### src/rtl/dsd_dop_packer.sv
// Packs the 1-bit DSD stream into 24-bit DoP words {marker, 16 DSD bits} and
// queues them in a first-word-fall-through FIFO for the PCM/I2S transmit path.
module dsd_dop_packer #(
  parameter int unsigned FIFO_DEPTH = 4,
  parameter logic [7:0]  MARKER_A   = 8'h05,
  parameter logic [7:0]  MARKER_B   = 8'hFA
) (
  input  logic                                clk,
  input  logic                                rst,
  input  logic                                en,
  input  logic                                dsd_bit,
  input  logic                                dsd_ce,
  output logic [23:0]                         out_word,
  output logic                                out_valid,
  input  logic                                out_ready,
  output logic                                overflow,
  input  logic                                overflow_clr,
  output logic [$clog2(FIFO_DEPTH+1)-1:0]     level
);

  localparam int unsigned AW = (FIFO_DEPTH > 1) ? $clog2(FIFO_DEPTH) : 1;
  localparam int unsigned LW = $clog2(FIFO_DEPTH + 1);

  typedef enum logic {
    PH_A,
    PH_B
  } phase_e;

  phase_e          phase_q, phase_d;
  logic [15:0]     sreg_q, sreg_d;
  logic [3:0]      bit_cnt_q, bit_cnt_d;
  logic [AW-1:0]   wr_ptr_q, wr_ptr_d;
  logic [AW-1:0]   rd_ptr_q, rd_ptr_d;
  logic [LW-1:0]   level_q, level_d;
  logic            overflow_q, overflow_d;
  logic [23:0]     mem_q [FIFO_DEPTH];

  logic            shift;
  logic            word_done;
  logic            full;
  logic            pop;
  logic            push_ok;
  logic            drop;
  logic [7:0]      marker;
  logic [23:0]     push_word;

  always_comb begin
    shift     = en && dsd_ce;
    word_done = shift && (bit_cnt_q == 4'd15);
    full      = (level_q == LW'(FIFO_DEPTH));
    pop       = (level_q != '0) && out_ready;
    // A full FIFO still accepts a word when the head leaves on the same edge.
    push_ok   = word_done && (!full || pop);
    drop      = word_done && full && !pop;
    marker    = (phase_q == PH_A) ? MARKER_A : MARKER_B;
    push_word = {marker, sreg_q[14:0], dsd_bit};
  end

  always_comb begin
    sreg_d    = sreg_q;
    bit_cnt_d = bit_cnt_q;
    phase_d   = phase_q;
    if (!en) begin
      sreg_d    = '0;
      bit_cnt_d = '0;
      phase_d   = PH_A;
    end else begin
      if (shift) begin
        sreg_d    = {sreg_q[14:0], dsd_bit};
        bit_cnt_d = bit_cnt_q + 4'd1;
      end
      // Only delivered words flip the marker, so the output stream alternates.
      if (push_ok) begin
        phase_d = (phase_q == PH_A) ? PH_B : PH_A;
      end
    end
  end

  always_comb begin
    wr_ptr_d   = wr_ptr_q;
    rd_ptr_d   = rd_ptr_q;
    level_d    = level_q;
    overflow_d = overflow_q;
    if (push_ok) begin
      wr_ptr_d = wr_ptr_q + AW'(1);
    end
    if (pop) begin
      rd_ptr_d = rd_ptr_q + AW'(1);
    end
    case ({push_ok, pop})
      2'b10:   level_d = level_q + LW'(1);
      2'b01:   level_d = level_q - LW'(1);
      default: level_d = level_q;
    endcase
    if (drop) begin
      overflow_d = 1'b1;
    end else if (overflow_clr) begin
      overflow_d = 1'b0;
    end
  end

  always_ff @(posedge clk) begin
    if (rst) begin
      phase_q    <= PH_A;
      sreg_q     <= '0;
      bit_cnt_q  <= '0;
      wr_ptr_q   <= '0;
      rd_ptr_q   <= '0;
      level_q    <= '0;
      overflow_q <= 1'b0;
    end else begin
      phase_q    <= phase_d;
      sreg_q     <= sreg_d;
      bit_cnt_q  <= bit_cnt_d;
      wr_ptr_q   <= wr_ptr_d;
      rd_ptr_q   <= rd_ptr_d;
      level_q    <= level_d;
      overflow_q <= overflow_d;
    end
  end

  always_ff @(posedge clk) begin
    if (push_ok) begin
      mem_q[wr_ptr_q] <= push_word;
    end
  end

  always_comb begin
    out_word  = mem_q[rd_ptr_q];
    out_valid = (level_q != '0);
    level     = level_q;
    overflow  = overflow_q;
  end

endmodule

### config.mk
export PLATFORM = asap7
export DESIGN_NAME = dsd_dop_packer
export DESIGN_NICKNAME = d
export VERILOG_FILES = /design/src/rtl/dsd_dop_packer.sv
export SDC_FILE = /design/constraint.sdc
export NUM_CORES = 1
export LEC_CHECK = 0
export ABC_CLOCK_PERIOD_IN_PS = 400
export BUFFER_PORTS_ARGS = -buffer_cell BUFx2_ASAP7_75t_R
export CORE_MARGIN = 2
export CORE_UTILIZATION = 62
export CORNER = TC
export CTS_CLUSTER_DIAMETER = 25
export DETAILED_ROUTE_END_ITERATION = 6
export MAX_ROUTING_LAYER = M5
export PLACE_DENSITY = 0.83
export SLEW_MARGIN = 20
export SYNTH_ARGS = -nofsm -noshare
export SYNTH_HDL_FRONTEND = slang
export SYNTH_SLANG_ARGS = --single-unit
### constraint.sdc
# times in ps, capacitances in fF
create_clock -name clk -period 400 [get_ports clk]
set_input_delay 20 -clock clk [delete_from_list [all_inputs] [get_ports clk]]
set_output_delay 20 -clock clk [all_outputs]
set_load 0.5 [all_outputs]
### asap7_excerpts/config.mk
# Excerpt of asap7/config.mk
# The design's config.mk overrides what is set with ?=.
export DONT_USE_CELLS          = *x1p*_ASAP7* *xp*_ASAP7*
export DONT_USE_CELLS          += SDF* ICG*
export IO_PLACER_H             ?= M4
export IO_PLACER_V             ?= M5
export PLACE_DENSITY ?= 0.60
export MIN_ROUTING_LAYER       ?= M2
export MIN_CLK_ROUTING_LAYER   ?= M4
export MAX_ROUTING_LAYER       ?= M7
### asap7_excerpts/tech.lef
# Excerpt of asap7/lef/asap7_tech_1x_201209.lef
LAYER M1
  TYPE ROUTING ;
  DIRECTION VERTICAL ;
  PITCH 0.036 ;
  WIDTH 0.018 ;
END M1
LAYER M2
  TYPE ROUTING ;
  DIRECTION HORIZONTAL ;
  WIDTH 0.018 ;
  PITCH 0.045 0.036 ;
END M2
LAYER M3
  TYPE ROUTING ;
  DIRECTION VERTICAL ;
  PITCH 0.036 ;
  WIDTH 0.018 ;
END M3
LAYER M4
  TYPE ROUTING ;
  DIRECTION HORIZONTAL ;
  PITCH 0.048 ;
  WIDTH 0.024 ;
END M4
LAYER M5
  TYPE ROUTING ;
  DIRECTION VERTICAL ;
  PITCH 0.048 ;
  WIDTH 0.024 ;
END M5
LAYER M6
  TYPE ROUTING ;
  DIRECTION HORIZONTAL ;
  PITCH 0.064 ;
  WIDTH 0.032 ;
END M6
LAYER M7
  TYPE ROUTING ;
  DIRECTION VERTICAL ;
  PITCH 0.064 ;
  WIDTH 0.032 ;
  TYPE ROUTING ;
  DIRECTION VERTICAL ;
END M7
# Excerpt of asap7/lef/asap7sc7p5t_28_R_1x_220121a.lef
SITE asap7sc7p5t
  CLASS CORE ;
  SIZE 0.054 BY 0.270 ;
END asap7sc7p5t
### asap7_excerpts/setRC.tcl
# Excerpt of asap7/setRC.tcl
# kohm/um and fF/um, for estimates until the routed wires are extracted.
set_layer_rc -layer M2 -resistance 4.62311E-02 -capacitance 1.84542E-01
set_layer_rc -layer M3 -resistance 3.63251E-02 -capacitance 1.53955E-01
set_layer_rc -layer M4 -resistance 2.03083E-02 -capacitance 1.89434E-01
set_layer_rc -layer M5 -resistance 1.93005E-02 -capacitance 1.71593E-01
set_layer_rc -layer M6 -resistance 1.18619E-02 -capacitance 1.76146E-01
set_layer_rc -layer M7 -resistance 1.25311E-02 -capacitance 1.47030E-01
set_wire_rc -signal -resistance 3.23151E-02 -capacitance 1.73323E-01
set_wire_rc -clock -resistance 5.13971E-02 -capacitance 1.44549E-01
### asap7_excerpts/cells.lib
/* Parts of the Liberty data used for synthesis and timing (excerpt, values as in the source).
   Cells: for some kinds of gate, the type with the most instances after synthesis of run 1. It also
   covers part of the worst setup path after layout of run 1. Delay tables are given for some arcs
   of that path, cut to the rows and columns near its slews and loads. Where several tables fit an
   arc's edges, the slowest sets its delay; tables that set no delay on this path are left out.
   Units and nominal conditions, the same in each file, are given once. Other cells, attributes and
   tables are omitted. */
/* asap7/lib/NLDM/asap7sc7p5t_AO_RVT_TT_nldm_211120.lib.gz */
library (asap7sc7p5t_AO_RVT_TT_nldm_211120) {
  delay_model : table_lookup;
  capacitive_load_unit (1,ff);
  leakage_power_unit : "1pW";
  time_unit : "1ps";
  voltage_unit : "1V";
  input_threshold_pct_fall : 50;
  input_threshold_pct_rise : 50;
  nom_temperature : 25;
  nom_voltage : 0.7;
  output_threshold_pct_fall : 50;
  output_threshold_pct_rise : 50;
  slew_lower_threshold_pct_fall : 10;
  slew_lower_threshold_pct_rise : 10;
  slew_upper_threshold_pct_fall : 90;
  slew_upper_threshold_pct_rise : 90;
  operating_conditions (PVT_0P7V_25C) {
    process : 1;
    temperature : 25;
    voltage : 0.7;
  }
  lu_table_template (delay_template_7x7_x1) {
    variable_1 : input_net_transition;
    variable_2 : total_output_net_capacitance;
  }
  cell (AO21x1_ASAP7_75t_R) {
    area : 0.08748;
    leakage_power () {
      value : 121.333;
    }
    pin (Y) {
      direction : output;
      function : "(A1 * A2) + (B)";
      timing () {
        related_pin : "B";
        timing_sense : positive_unate;
        timing_type : combinational;
        when : "(!A1 * A2)";
        cell_fall (delay_template_7x7_x1) {
          index_1 ("10, 20");
          index_2 ("2.88, 5.76");
          values ( \
            "30.3734, 40.0511", \
            "32.9208, 42.6057" \
          );
        }
      }
    }
    pin (A1) {
      direction : input;
      capacitance : 0.556025;
    }
    pin (A2) {
      direction : input;
      capacitance : 0.57002;
    }
    pin (B) {
      direction : input;
      capacitance : 0.570737;
    }
  }
}
/* asap7/lib/NLDM/asap7sc7p5t_INVBUF_RVT_TT_nldm_220122.lib.gz */
library (asap7sc7p5t_INVBUF_RVT_TT_nldm_211120) {
  lu_table_template (delay_template_7x7_x1) {
    variable_1 : input_net_transition;
    variable_2 : total_output_net_capacitance;
  }
  cell (BUFx2_ASAP7_75t_R) {
    area : 0.0729;
    pin (Y) {
      direction : output;
      function : "A";
      timing () {
        related_pin : "A";
        timing_sense : positive_unate;
        timing_type : combinational;
        cell_fall (delay_template_7x7_x1) {
          index_1 ("20, 40, 80");
          index_2 ("1.44, 2.88");
          values ( \
            "23.8343, 26.8191", \
            "30.2713, 33.4216", \
            "39.1506, 42.5447" \
          );
        }
      }
    }
    pin (A) {
      direction : input;
      capacitance : 0.534279;
    }
  }
  cell (BUFx3_ASAP7_75t_R) {
    area : 0.08748;
    pin (Y) {
      direction : output;
      function : "A";
      timing () {
        related_pin : "A";
        timing_sense : positive_unate;
        timing_type : combinational;
        cell_rise (delay_template_7x7_x1) {
          index_1 ("5, 10, 20");
          index_2 ("5.76, 11.52, 23.04, 46.08");
          values ( \
            "21.9643, 29.8402, 45.2127, 75.7325", \
            "23.7218, 31.6066, 46.9681, 77.5072", \
            "26.961, 34.7612, 50.1283, 80.6707" \
          );
        }
      }
    }
    pin (A) {
      direction : input;
      capacitance : 0.62959;
    }
  }
  cell (INVx1_ASAP7_75t_R) {
    area : 0.04374;
    leakage_power () {
      value : 51.1588;
    }
    pin (Y) {
      direction : output;
      function : "!A";
      timing () {
        related_pin : "A";
        timing_sense : negative_unate;
        timing_type : combinational;
        cell_fall (delay_template_7x7_x1) {
          index_1 ("40, 80, 160");
          index_2 ("5.76, 11.52, 23.04, 46.08");
          values ( \
            "35.049, 53.655, 90.7296, 165.181", \
            "47.1425, 68.0362, 105.158, 179.514", \
            "63.7283, 92.1292, 134.491, 208.906" \
          );
        }
      }
    }
    pin (A) {
      direction : input;
      capacitance : 0.619928;
    }
  }
}
/* asap7/lib/NLDM/asap7sc7p5t_OA_RVT_TT_nldm_211120.lib.gz */
library (asap7sc7p5t_OA_RVT_TT_nldm_211120) {
  lu_table_template (delay_template_7x7_x1) {
    variable_1 : input_net_transition;
    variable_2 : total_output_net_capacitance;
  }
  cell (OA211x2_ASAP7_75t_R) {
    area : 0.11664;
    pin (Y) {
      direction : output;
      function : "(A1 * B * C) + (A2 * B * C)";
      timing () {
        related_pin : "C";
        timing_sense : positive_unate;
        timing_type : combinational;
        when : "(A1 * A2 * B)";
        cell_fall (delay_template_7x7_x1) {
          index_1 ("80, 160");
          index_2 ("1.44, 2.88");
          values ( \
            "64.0913, 68.2256", \
            "86.499, 91.0953" \
          );
        }
      }
    }
    pin (A1) {
      direction : input;
      capacitance : 0.488092;
    }
    pin (A2) {
      direction : input;
      capacitance : 0.516908;
    }
    pin (B) {
      direction : input;
      capacitance : 0.393812;
    }
    pin (C) {
      direction : input;
      capacitance : 0.404454;
    }
  }
  cell (OA21x2_ASAP7_75t_R) {
    area : 0.10206;
    leakage_power () {
      value : 177.822;
    }
    pin (Y) {
      direction : output;
      function : "(A1 * B) + (A2 * B)";
    }
    pin (A1) {
      direction : input;
      capacitance : 0.554684;
    }
    pin (A2) {
      direction : input;
      capacitance : 0.584891;
    }
    pin (B) {
      direction : input;
      capacitance : 0.572654;
    }
  }
}
/* asap7/lib/NLDM/asap7sc7p5t_SEQ_RVT_TT_nldm_220123.lib */
library (asap7sc7p5t_SEQ_RVT_TT_nldm_220123) {
  lu_table_template (delay_template_7x7) {
    variable_1 : input_net_transition;
    variable_2 : total_output_net_capacitance;
  }
  cell (DFFHQNx1_ASAP7_75t_R) {
    area : 0.2916;
    leakage_power () {
      value : 229.737;
    }
    pin (QN) {
      direction : output;
      function : "IQN";
      timing () {
        related_pin : "CLK";
        timing_sense : non_unate;
        timing_type : rising_edge;
        cell_rise (delay_template_7x7) {
          index_1 ("40, 80");
          index_2 ("0.72, 1.44");
          values ( \
            "57.2704, 62.1524", \
            "64.7174, 69.5804" \
          );
        }
      }
    }
    pin (CLK) {
      direction : input;
      capacitance : 0.474736;
    }
    pin (D) {
      direction : input;
      capacitance : 0.558822;
    }
    ff (IQN,IQNN) {
      clocked_on : "CLK";
      next_state : "!D";
    }
  }
}
/* asap7/lib/NLDM/asap7sc7p5t_SIMPLE_RVT_TT_nldm_211120.lib.gz */
library (asap7sc7p5t_SIMPLE_RVT_TT_nldm_211120) {
  cell (NAND2x1_ASAP7_75t_R) {
    area : 0.08748;
    leakage_power () {
      value : 91.2355;
    }
    pin (Y) {
      direction : output;
      function : "(!A) + (!B)";
    }
    pin (A) {
      direction : input;
      capacitance : 0.990183;
    }
    pin (B) {
      direction : input;
      capacitance : 0.990331;
    }
  }
}
-- After elaboration in Yosys (flattened, before gate mapping)
Memories as Yosys holds them, arrays and structs flattened. A register that Yosys moved wholly into a read port is not among the register bits.
Cells that the tools add are included.
W data, S select, Z words.
- register bits after elaboration: 28
- RAM bits: 96
- input port bits: 7
- output and inout port bits: 29
- word-level logic and storage cells: 40
- memories kept: 1
- add/subtract/negate cells: 5
- equality and inequality tests: 4
- mux-type cells: 9
- bitwise logic cells: 1
- reductions and logical operators: 13
- memory list (memory ; words ; width ; rd ports ; clocked after Yosys merged registers in ; write ports ; line ; source):
    mem_q ; 4 ; 24 ; 1 ; 1 ; 1 ; 36 ; logic [23:0] mem_q [FIFO_DEPTH];
- operator list (operator ; count):
    $mux W8 ; 1
    $logic_and A1 B1 Y1 ; 6
    $pmux W3 S2 ; 1
    $mux W1 ; 5
    $add A2 B1 Y2 const B ; 2
    $add A4 B1 Y4 const B ; 1
    $eq A4 B4 Y1 const B ; 1
    $mux W2 ; 2
    $reduce_bool A2 Y1 ; 2
    $add A3 B1 Y3 const B ; 1
    $eq A3 B3 Y1 const B ; 1
    $reduce_bool A3 Y1 ; 1
    $sub A3 B1 Y3 const B ; 1
    $eq A2 B1 Y1 const B ; 1
    $eq A2 B2 Y1 const B ; 1
    $logic_not A1 Y1 ; 2
    $reduce_or A2 Y1 ; 1
    $logic_or A1 B1 Y1 ; 1
    $not A1 Y1 ; 1

-- Logic depth before layout (Yosys ltp)
Gate-level depths: netlist of run 1.
- depth after elaboration: 6
- gate-level depth with buffers: 8
- depth with buffers taken out: 5

-- Least setup slack after synthesis of run 1
No wires, ideal clock.
- path type: reg-to-reg
- from: register level_q[2], in the netlist level[2]
- to: memory mem_q[3][14]
- setup time: 18.2 ps
- data arrival time: 252.4 ps
- data required time: 381.8 ps
- slack: 129.4 ps
- stages on the path, launching flop included: 8
- path buffers: 2
- period minus slack after synthesis: 270.6 ps
- cell sequence: DFFHQNx1 > BUFx2 > INVx1 > AND4x1 > OR5x1 > BUFx3 > NAND2x1 > OA21x2
- word-level cells in the longest chain between the ends: 6
- elaborated cells on any way between the ends: 8
- those cells by class: eq/ne: 1; mux: 2; reduce/logical: 5
- RTL lines (element ; line ; source):
    from (decl) ; 34 ; logic [LW-1:0] level_q, level_d;
    from (signal assigned) ; 117 ; level_q <= level_d;
    $eq A3 B3 Y1 or $reduce_bool A3 Y1 (tied branches) ; 50, 51 ;
    $logic_not A1 Y1 or $logic_and A1 B1 Y1 (tied branches) ; 53, 51 ;
    $logic_or A1 B1 Y1 (*) ; 53 ; push_ok = word_done && (!full || pop);
    $logic_and A1 B1 Y1 (*) ; 53 ;
    $mux W1 (*) ; 123 ; if (push_ok) begin
    $mux W1 (not written as such) (*) ; 124 ; mem_q[wr_ptr_q] <= push_word;
    to (decl) ; 36 ;
Every way passes the cells marked *; elsewhere a longest branch is shown, timed or not.

-- Use of the excerpt's cells after synthesis of run 1
- cells by type (library cell ; count ; area (um^2)):
    DFFHQNx1 ; 102 ; 29.743
    NAND2x1 ; 95 ; 8.311
    OA21x2 ; 62 ; 6.328
    INVx1 ; 60 ; 2.624
    AO21x1 ; 36 ; 3.149
    OA211x2 ; 35 ; 4.082
    BUFx2 ; 30 ; 2.187
    BUFx3 ; 8 ; 0.700
    types not in the excerpt (21) ; 102 ; 10.673
    total ; 530 ; 67.797

-- Worst setup path after layout of run 1, arc by arc
With extracted wires. A load is pins plus wire; the timer also models wire resistance, so a delay can differ from the table's value at that load.
- path type: reg-to-output
- clock arrival at the launching flip-flop: 68.3 ps
- arc by arc (library cell ; arc ; edges ; input wire delay (ps) ; slew at the input (ps) ; fanout ; load capacitance (fF) ; arc delay (ps)):
    DFFHQNx1 ; CLK->QN ; rise->rise ; 0.0 ; 44.9 ; 1 ; 0.64 ; 57.6
    BUFx3 ; A->Y ; rise->rise ; 0.0 ; 16.7 ; 19 ; 15.63 ; 37.3
    INVx1 ; A->Y ; rise->fall ; 1.6 ; 53.9 ; 18 ; 12.22 ; 59.8
    OA211x2 ; C->Y ; fall->fall ; 1.5 ; 94.0 ; 1 ; 0.68 ; 65.8
    AO21x1 ; B->Y ; fall->fall ; 0.1 ; 14.8 ; 6 ; 3.48 ; 33.4
    BUFx2 ; A->Y ; fall->fall ; 0.2 ; 29.4 ; 1 ; 0.82 ; 25.5
- data arrival time: 351.2 ps
- data required time: 380.0 ps
- slack: 28.8 ps

==> results.txt, run 1 <==
The effective utilization at floorplan is 0.637. Synthesis instantiated 29 different standard cells from the library. The tools report the aggregate routed wire length as 1050 um. The detail route stage leaves a number of antenna-violating nets equal to 0. The run gives 530 as the synthesized instance count. The share of synthesized cell area in and, or, nand and nor gates works out to 0.224.

The run gives 102 as the number of clock sinks seen by CTS. Dividing total power by cell area gives a power density of 7610 nW/um^2. The setup path with the least slack is of type flip-flop to output pin. During I/O placement, the number of pins put on the boundary was 36. Setup repair after global routing left no endpoint under its margin. The tools report the M4 track demand over resource as 0.0194. The final critical-path share of the clock period was 0.928; the die area was 209 um^2. TritonCTS built the clock tree. For the final database, setup skew stands at 7.20 ps.

Global-route M2 utilization: 0.141. Compared with the post-synthesis result, the final layout area differs by 7.55%. The number of H-tree levels came out at 3. The largest area contributor in the netlist was DFFHQNx1_ASAP7_75t_R. Ranked by total cell area, the synthesized netlist is headed by DFFHQNx1_ASAP7_75t_R, NAND2x1_ASAP7_75t_R, OA21x2_ASAP7_75t_R, OA211x2_ASAP7_75t_R, AO21x1_ASAP7_75t_R. The worst-case IR drop observed on VDD is 3.80 mV. The post-synthesis share of cell area spent on full adders, half adders and majority gates was 0. The routing layer with the top usage in global route is M2. The library cells used most frequently in the layout, excluding fill and tap cells, are DFFHQNx1_ASAP7_75t_R, NAND2x1_ASAP7_75t_R, OA21x2_ASAP7_75t_R. The number of nets in the synthesized netlist is 537.

The logs give 0 for the overall overflow remaining after global route and 0.0812 for the overall routing resource usage. The min-delay analysis places its worst path in the category input port to flip-flop. For this design the static power due to leakage is 69.0 nW. Width of the die: 14.5 um. The run gives 0 as the number of diodes. STA classifies the critical path startpoint as a flip-flop. The wire-length estimate of the detail-placed layout is 717 um.

Subtracting the final worst setup slack from the clock period gives 371 ps. For the combined area of all synthesized cells, the log shows 67.8 um^2. In this run the critical register-to-register path is launched from level[2]. The core region is 106 um^2. After layout, the worst setup slack is 28.8 ps.

The number of nets in the layout was 562; the parity-gate share of the synthesized area counting xor and xnor cells was 0.00946. The end of the worst register-to-register path is mem_q[3][18]. The share of the synthesized area in compound gates (AO/OA/AOI/OAI) was 0.233. The worst setup path is captured at an output pin. The data arrival at the endpoint of the critical path was 351 ps; the worst reg-to-reg path cell count was 6.

The initialized floorplan defines 38 standard-cell rows. For this run, design rule violations remaining after detail routing come to 0. The via count of the first global-routing pass is 3948, and the setup TNS is 0 ps. Total chip power: 0.000555 W. The count of warnings emitted by yosys was 1. Normalized max-slew margin: 0.632. For the setup slack on the worst flop-to-flop path, the log shows 84 ps.

The area fraction of the dominant cell type after synthesis is 0.439, and the required time of the critical path is 380 ps. The y dimension of the die is 14.5 um. In this design, the stage delay of the slowest critical-path cell is 66 ps. Input and output buffers added on the ports amount to 35. For this block, the initial DRC count from the detailed router was 133.

The number of buffers inserted to repair setup after CTS was 0. The tools report the number of search-and-repair iterations in the first detailed-routing pass as 4. The number of instances on the worst hold path works out to 4. Max-cap violations in this run came to 0. The proportion of synthesized chip area in sequential cells was 0.439; the global routing M3 resource utilization was 0.126. The run gives 4194 as the detailed-route via count. The clock-pin slew reported for the worst setup and hold paths after clock tree synthesis was 45 ps. Critical path capture point: out_word[21]. Hold timing on the final database bottoms out at a slack of 12.6 ps.

Detailed-route vias per instance: 6.60. The run gives 0 as the number of slew-limit violations in the final report. The root buffer cell chosen for the clock tree is BUFx2_ASAP7_75t_R. Setup violations remaining at the end of the flow were counted as 0. The main combinational cell family by area after synthesis was compound AO/OA/AOI/OAI gates.

For the pin with the worst max-slew slack, the measured transition is 118 ps. The first global-routing pass estimated 1780 um of wire. Entering global routing, the biggest net connects 34 pins. Fraction of final layout cells with drive strength greater than 1: 0.367. The congestion estimate from routability-driven global placement came to 0.591. The clock passes through at most 2 buffers.

Of all nets on the critical path, the largest fanout is 19. For the number of failing hold endpoints at the final stage, the log shows 0. For this run, the top clock speed supported by timing is 2690 MHz. For the worst-skew pair, the clock arrives at the later sink with an insertion delay of 70 ps. Post-detailed-route wirelength per cell: 1.66 um. The number of buffers created by CTS was 9. Most common cell after layout, fill and taps aside: DFFHQNx1_ASAP7_75t_R. After synthesis the netlist holds a flip-flop and latch count of 102. The flow ran to the end, and the final reports show no timing, DRC or antenna violations. A synthesized cell averages 0.128 um^2.

Master of the slowest instance on the critical path: OA211x2_ASAP7_75t_R. Walking the worst path, the cells encountered are BUFx3 > INVx1 > OA211x2 > AO21x1 > BUFx2. The worst setup slack after placement is 91.3 ps.
cells in the mapped netlist, drive strengths merged:
| library cell | instances |
|---|---|
| OR5 | 6 |
| AND2 | 20 |
| OAI22 | 1 |
| AO21 | 36 |
| XOR2 | 2 |
| NAND3 | 1 |
| NOR3 | 1 |
| OR2 | 7 |
| XNOR2 | 2 |
| INV | 61 |
| NAND2 | 95 |
| OAI21 | 3 |
| BUF | 44 |
| NOR2 | 21 |
| DFFHQN | 102 |
| OA21 | 62 |
| OR4 | 4 |
| OR3 | 2 |
| AND3 | 8 |
| AOI211 | 2 |
| AOI21 | 12 |
| OA211 | 35 |
| AND4 | 3 |
per-stage QoR:
step,utilization,std cells,area [um^2]
floorplan,-,530,67.8
global placement,0.656,607,69.8
detailed placement,0.656,607,69.8
CTS,0.685,634,72.8
global route,0.685,635,72.9
finish,0.685,635,72.9
area by class of cell:
class                           instances  area [um^2]
Inverter                               61         2.71
Clock inverter                          2        0.175
Tap cell                               76         2.22
Timing Repair Buffer                   58         4.37
Fill cell                             554         33.5
Clock buffer                           13         2.04
Sequential cell                       102         29.8
Multi-Input combinational cell        323         31.6
worst min-delay path by stage:
stage                     slack, ps    startpoint          end
after detailed placement         50  overflow_clr     overflow
after global routing              5     out_ready     level[1]
after floorplan                  31       dsd_bit  mem_q[1][0]
after global placement           49  overflow_clr     overflow
after CTS                         1           rst  wr_ptr_q[1]
final                            13     out_ready     level[1]
critical path, delay by kind of cell (launching register included):
family                 cells  cell delay (ps)
AOI/OAI and AO/OA          2               99
buffers and inverters      3              123
DFF                        1               58
cells by family after synthesis:
logic type | Yosys count
xor gates and xnor gates | 4
and+or+nand+nor | 168
buffers and inverters | 105
DFF | 102
AOI/OAI and AO/OA | 151
per-layer routing:
metal | vias up | part of all wire | wire length [um]
M7 | - | 0 | 0
M6 | 0 | 0 | 0
M5 | 0 | 0.024 | 25
M4 | 29 | 0.062 | 65
M3 | 154 | 0.49 | 520
M2 | 2241 | 0.42 | 442
M1 | 1770 | - | -
timing repair:
item / CTS / global route
hold buffers: 12 / 1
resized for setup: 0 / 0
hold endpoints to repair: 19 / 1
power breakdown:
| part | switching [W] | total [W] | internal, W |
|---|---|---|---|
| clock | 0.0000998 | 0.000202 | 0.000102 |
| combinational | 0.0000156 | 0.0000388 | 0.0000231 |
| sequential | 0.00000859 | 0.000314 | 0.000306 |
sequential cells by signal, indices dropped and copies added, names as in the netlist, named ones only:
signal,flops
mem_q,72
sreg_q,15
bit_cnt_q,4
level,3
rd_ptr_q,2
wr_ptr_q,2
overflow,1
phase_q,1
(Power assumes the default switching activity.)
==> run 2, diff against run 1 <==
--- a/config.mk
+++ b/config.mk
@@ -14,6 +14,7 @@
 export DETAILED_ROUTE_END_ITERATION = 6
 export MAX_ROUTING_LAYER = M5
 export PLACE_DENSITY = 0.83
+export SETUP_SLACK_MARGIN = 40.0
 export SLEW_MARGIN = 20
 export SYNTH_ARGS = -nofsm -noshare
 export SYNTH_HDL_FRONTEND = slang
==> results.txt, run 2 (synthesis results as in run 1) <==
Biggest regs: mem_q (72), sreg_q (15), bit_cnt_q (4) (unchanged). The delay of the slowest cell on the worst path is 58 ps (was 66 ps), and the final critical-path share of the clock period is 0.849 (was 0.928). The layout overhead on the synthesized area is 8.09% (was 7.55%).

The tools report the clock root buffer as BUFx2_ASAP7_75t_R (unchanged). The remaining antenna violation count after routing came out at 0 (unchanged). The data arrival at the endpoint of the critical path was 319 ps (was 351 ps); the number of buffer and inverter stages on the critical path was 3 (unchanged).

The nature of the critical path startpoint was a flip-flop (unchanged). The source-to-sink clock delay at the later pin of the worst-skew pair is 70 ps (about the same), and the fraction of final layout cells with drive strength greater than 1 is 0.373 (was 0.367). The post-layout instance area is 73.3 um^2 (was 72.9 um^2). The via count of the first global-routing pass was 3948 (unchanged). The effective utilization at floorplan was 0.637 (unchanged); the first-iteration detailed-routing DRC count was 145 (was 133). The tools report the number of H-tree levels as 3 (unchanged). The detailed-route vias per instance came out at 6.68 (was 6.60). The boundary pin count is 36 (unchanged). The number of maximum-capacitance constraint violations is 0 (unchanged), and the number of slew-limit violations in the final report is 0 (unchanged). The run gives 2 (unchanged) as the clock tree buffer depth. The logs give 4269 (was 4194) for the detailed-route via count and 106 um^2 (unchanged) for the area of the placeable core. Post-detailed-route wirelength per cell: 1.66 um (about the same). The logs give 0 (unchanged) for the number of remaining DRC errors and 69.9 nW (was 69.0 nW) for the static leakage. Chain of cells forming the critical path: BUFx3 > INVx2 > OA211x2 > AO21x1 > BUFx2 (was BUFx3 > INVx1 > OA211x2 > AO21x1 > BUFx2). The width of the die is 14.5 um (unchanged), and the pin count of the biggest net entering global routing is 34 (unchanged). The tools report the required time of the critical path as 380 ps (about the same). The first-pass GRT wire length came out at 1780 um (unchanged). The run gives 91.3 ps (unchanged) as the worst setup slack after placement. For the HPWL reported at the end of detailed placement, the log shows 717 um (unchanged). Setup TNS: 0 ps (unchanged).

The logs give 0.000555 W (about the same) for the total chip power and 84 ps (about the same) for the setup slack on the worst flop-to-flop path. The achievable frequency was 2950 MHz (was 2690 MHz); the die area was 209 um^2 (unchanged). The most common cell after layout, fill and taps aside is DFFHQNx1_ASAP7_75t_R (unchanged).

The tools report the worst-case clock skew as 7.92 ps (was 7.20 ps). Category of cells accounting for the largest share of critical-path delay: buffers and inverters (unchanged). The final critical-path setup slack is 60.6 ps (was 28.8 ps), and the final number of setup-violating endpoints is 0 (unchanged). Most frequent cells in the layout: DFFHQNx1_ASAP7_75t_R, NAND2x1_ASAP7_75t_R, OA21x2_ASAP7_75t_R (unchanged). The logs give 556 (was 554) for the layout filler cell count and 3 (was 4) for the number of search-and-repair iterations in the first detailed-routing pass. Setup repair after global routing left no endpoint under its margin. The run gives 0 (unchanged) as the overall overflow remaining after global route.

The normalized max-slew margin is 0.668 (was 0.632). The worst reg-to-reg path cell count works out to 6 (unchanged). The total of buffers placed on input and output ports was 35 (unchanged). The type of the worst setup path is flip-flop to output pin (unchanged).

The register name with the most flops was mem_q (unchanged). The run finished with clean final reports. Maximum fanout count along the critical path: 19 (unchanged).

The number of flip-flops under the largest register name is 72 (unchanged). For the hold slack, the log shows 12.8 ps (was 12.6 ps). The reg-to-reg critical path startpoint was level[2] (unchanged). The end of the worst register-to-register path was mem_q[2][22] (was mem_q[3][18]). Y dimension of the die: 14.5 um (unchanged). The clock-pin slew reported for the worst setup and hold paths after clock tree synthesis came out at 45 ps (about the same).

The final weighted congestion in routability-driven placement came out at 0.591 (unchanged). The minimum clock period after layout works out to 339 ps (was 371 ps). The overall routing resource usage was 0.0812 (unchanged); the total power per unit cell area was 7580 nW/um^2 (was 7610 nW/um^2).

The number of diodes is 0 (unchanged). The aggregate routed wire length was 1060 um (was 1050 um). The area of placed instances was 69.8 um^2 (unchanged); the highest ir drop seen on vdd was 3.81 mV (was 3.80 mV). The transition time at the pin with the least slew margin came out at 106 ps (was 118 ps).

The element type at the critical path end is an output pin (unchanged). The number of buffers created by CTS is 9 (unchanged). Critical path capture point: out_word[21] (unchanged). The logs give 38 (unchanged) for the number of placement rows and 566 (was 562) for the number of nets in the layout. TritonCTS built the clock tree. For the number of failing hold endpoints at the final stage, the log shows 0 (unchanged).

The class of the tightest hold or removal check is input port to flip-flop (unchanged). The run gives 102 (unchanged) as the number of clock sinks seen by CTS. The number of cells on the critical path works out to 5 (unchanged). Master of the slowest instance on the critical path: DFFHQNx1_ASAP7_75t_R (was OA211x2_ASAP7_75t_R).
-- run 2: final cells by class --
| type | count | area (um^2) | area share |
|---|---|---|---|
| clock buffers | 13 | 2.04 | 0.0279 |
| clock inverters | 2 | 0.175 | 0.00239 |
| inverters | 61 | 2.73 | 0.0372 |
| multi-input cells | 323 | 31.6 | 0.432 |
| flip-flops and latches | 102 | 29.8 | 0.406 |
| well taps | 76 | 2.22 | 0.0302 |
| repair buffers | 62 | 4.72 | 0.0645 |
-- run 2: repair_timing --
item | in CTS | in global routing
hold endpoints to repair | 19 | 1
setup buffers | 0 | 4
setup endpoints to repair | 6 | 16
pin swaps | 0 | 0
resized for setup | 1 | 0
hold buffers | 12 | 1
-- run 2: worst register-to-register path: cells and delay by family (launching register included) --
family                 cells  stage delay, ps
AOI/OAI and AO/OA          1              12
buffers and inverters      2              72
DFF                        1              85
and+or+nand+nor            3             131
-- run 2: per-stage QoR --
step / util / instances
after global routing: 0.689 / 639
after detailed placement: 0.656 / 607
final: 0.689 / 639
after global placement: 0.656 / 607
after floorplan: - / 530
after CTS: 0.685 / 634
-- run 2: per-layer routing --
metal  GRT usage  up-vias  routed length, um
M7             -        -                  0
M2         0.141     2310                445
M1             -     1778                  -
M3         0.126      152                527
M4        0.0194       29                 63
M5        0.0166        0                 26
M6             -        0                  0
-- run 2: worst min path at each step --
stage,cells after the start,startpoint,end,slack [ps]
after floorplan,1,dsd_bit,mem_q[1][0],31
after detailed placement,3,overflow_clr,overflow,50
final,4,out_ready,level[1],13
after global routing,4,out_ready,level[1],5
after CTS,4,rst,wr_ptr_q[1],1
after global placement,3,overflow_clr,overflow,49
-- run 2: report_power, final --
part           switching [W]  total [W]  internal, W  leakage [nW]
combinational      0.0000156  0.0000388    0.0000231          44.3
sequential        0.00000860   0.000314     0.000306          22.6
clock               0.000100   0.000202     0.000102          3.04
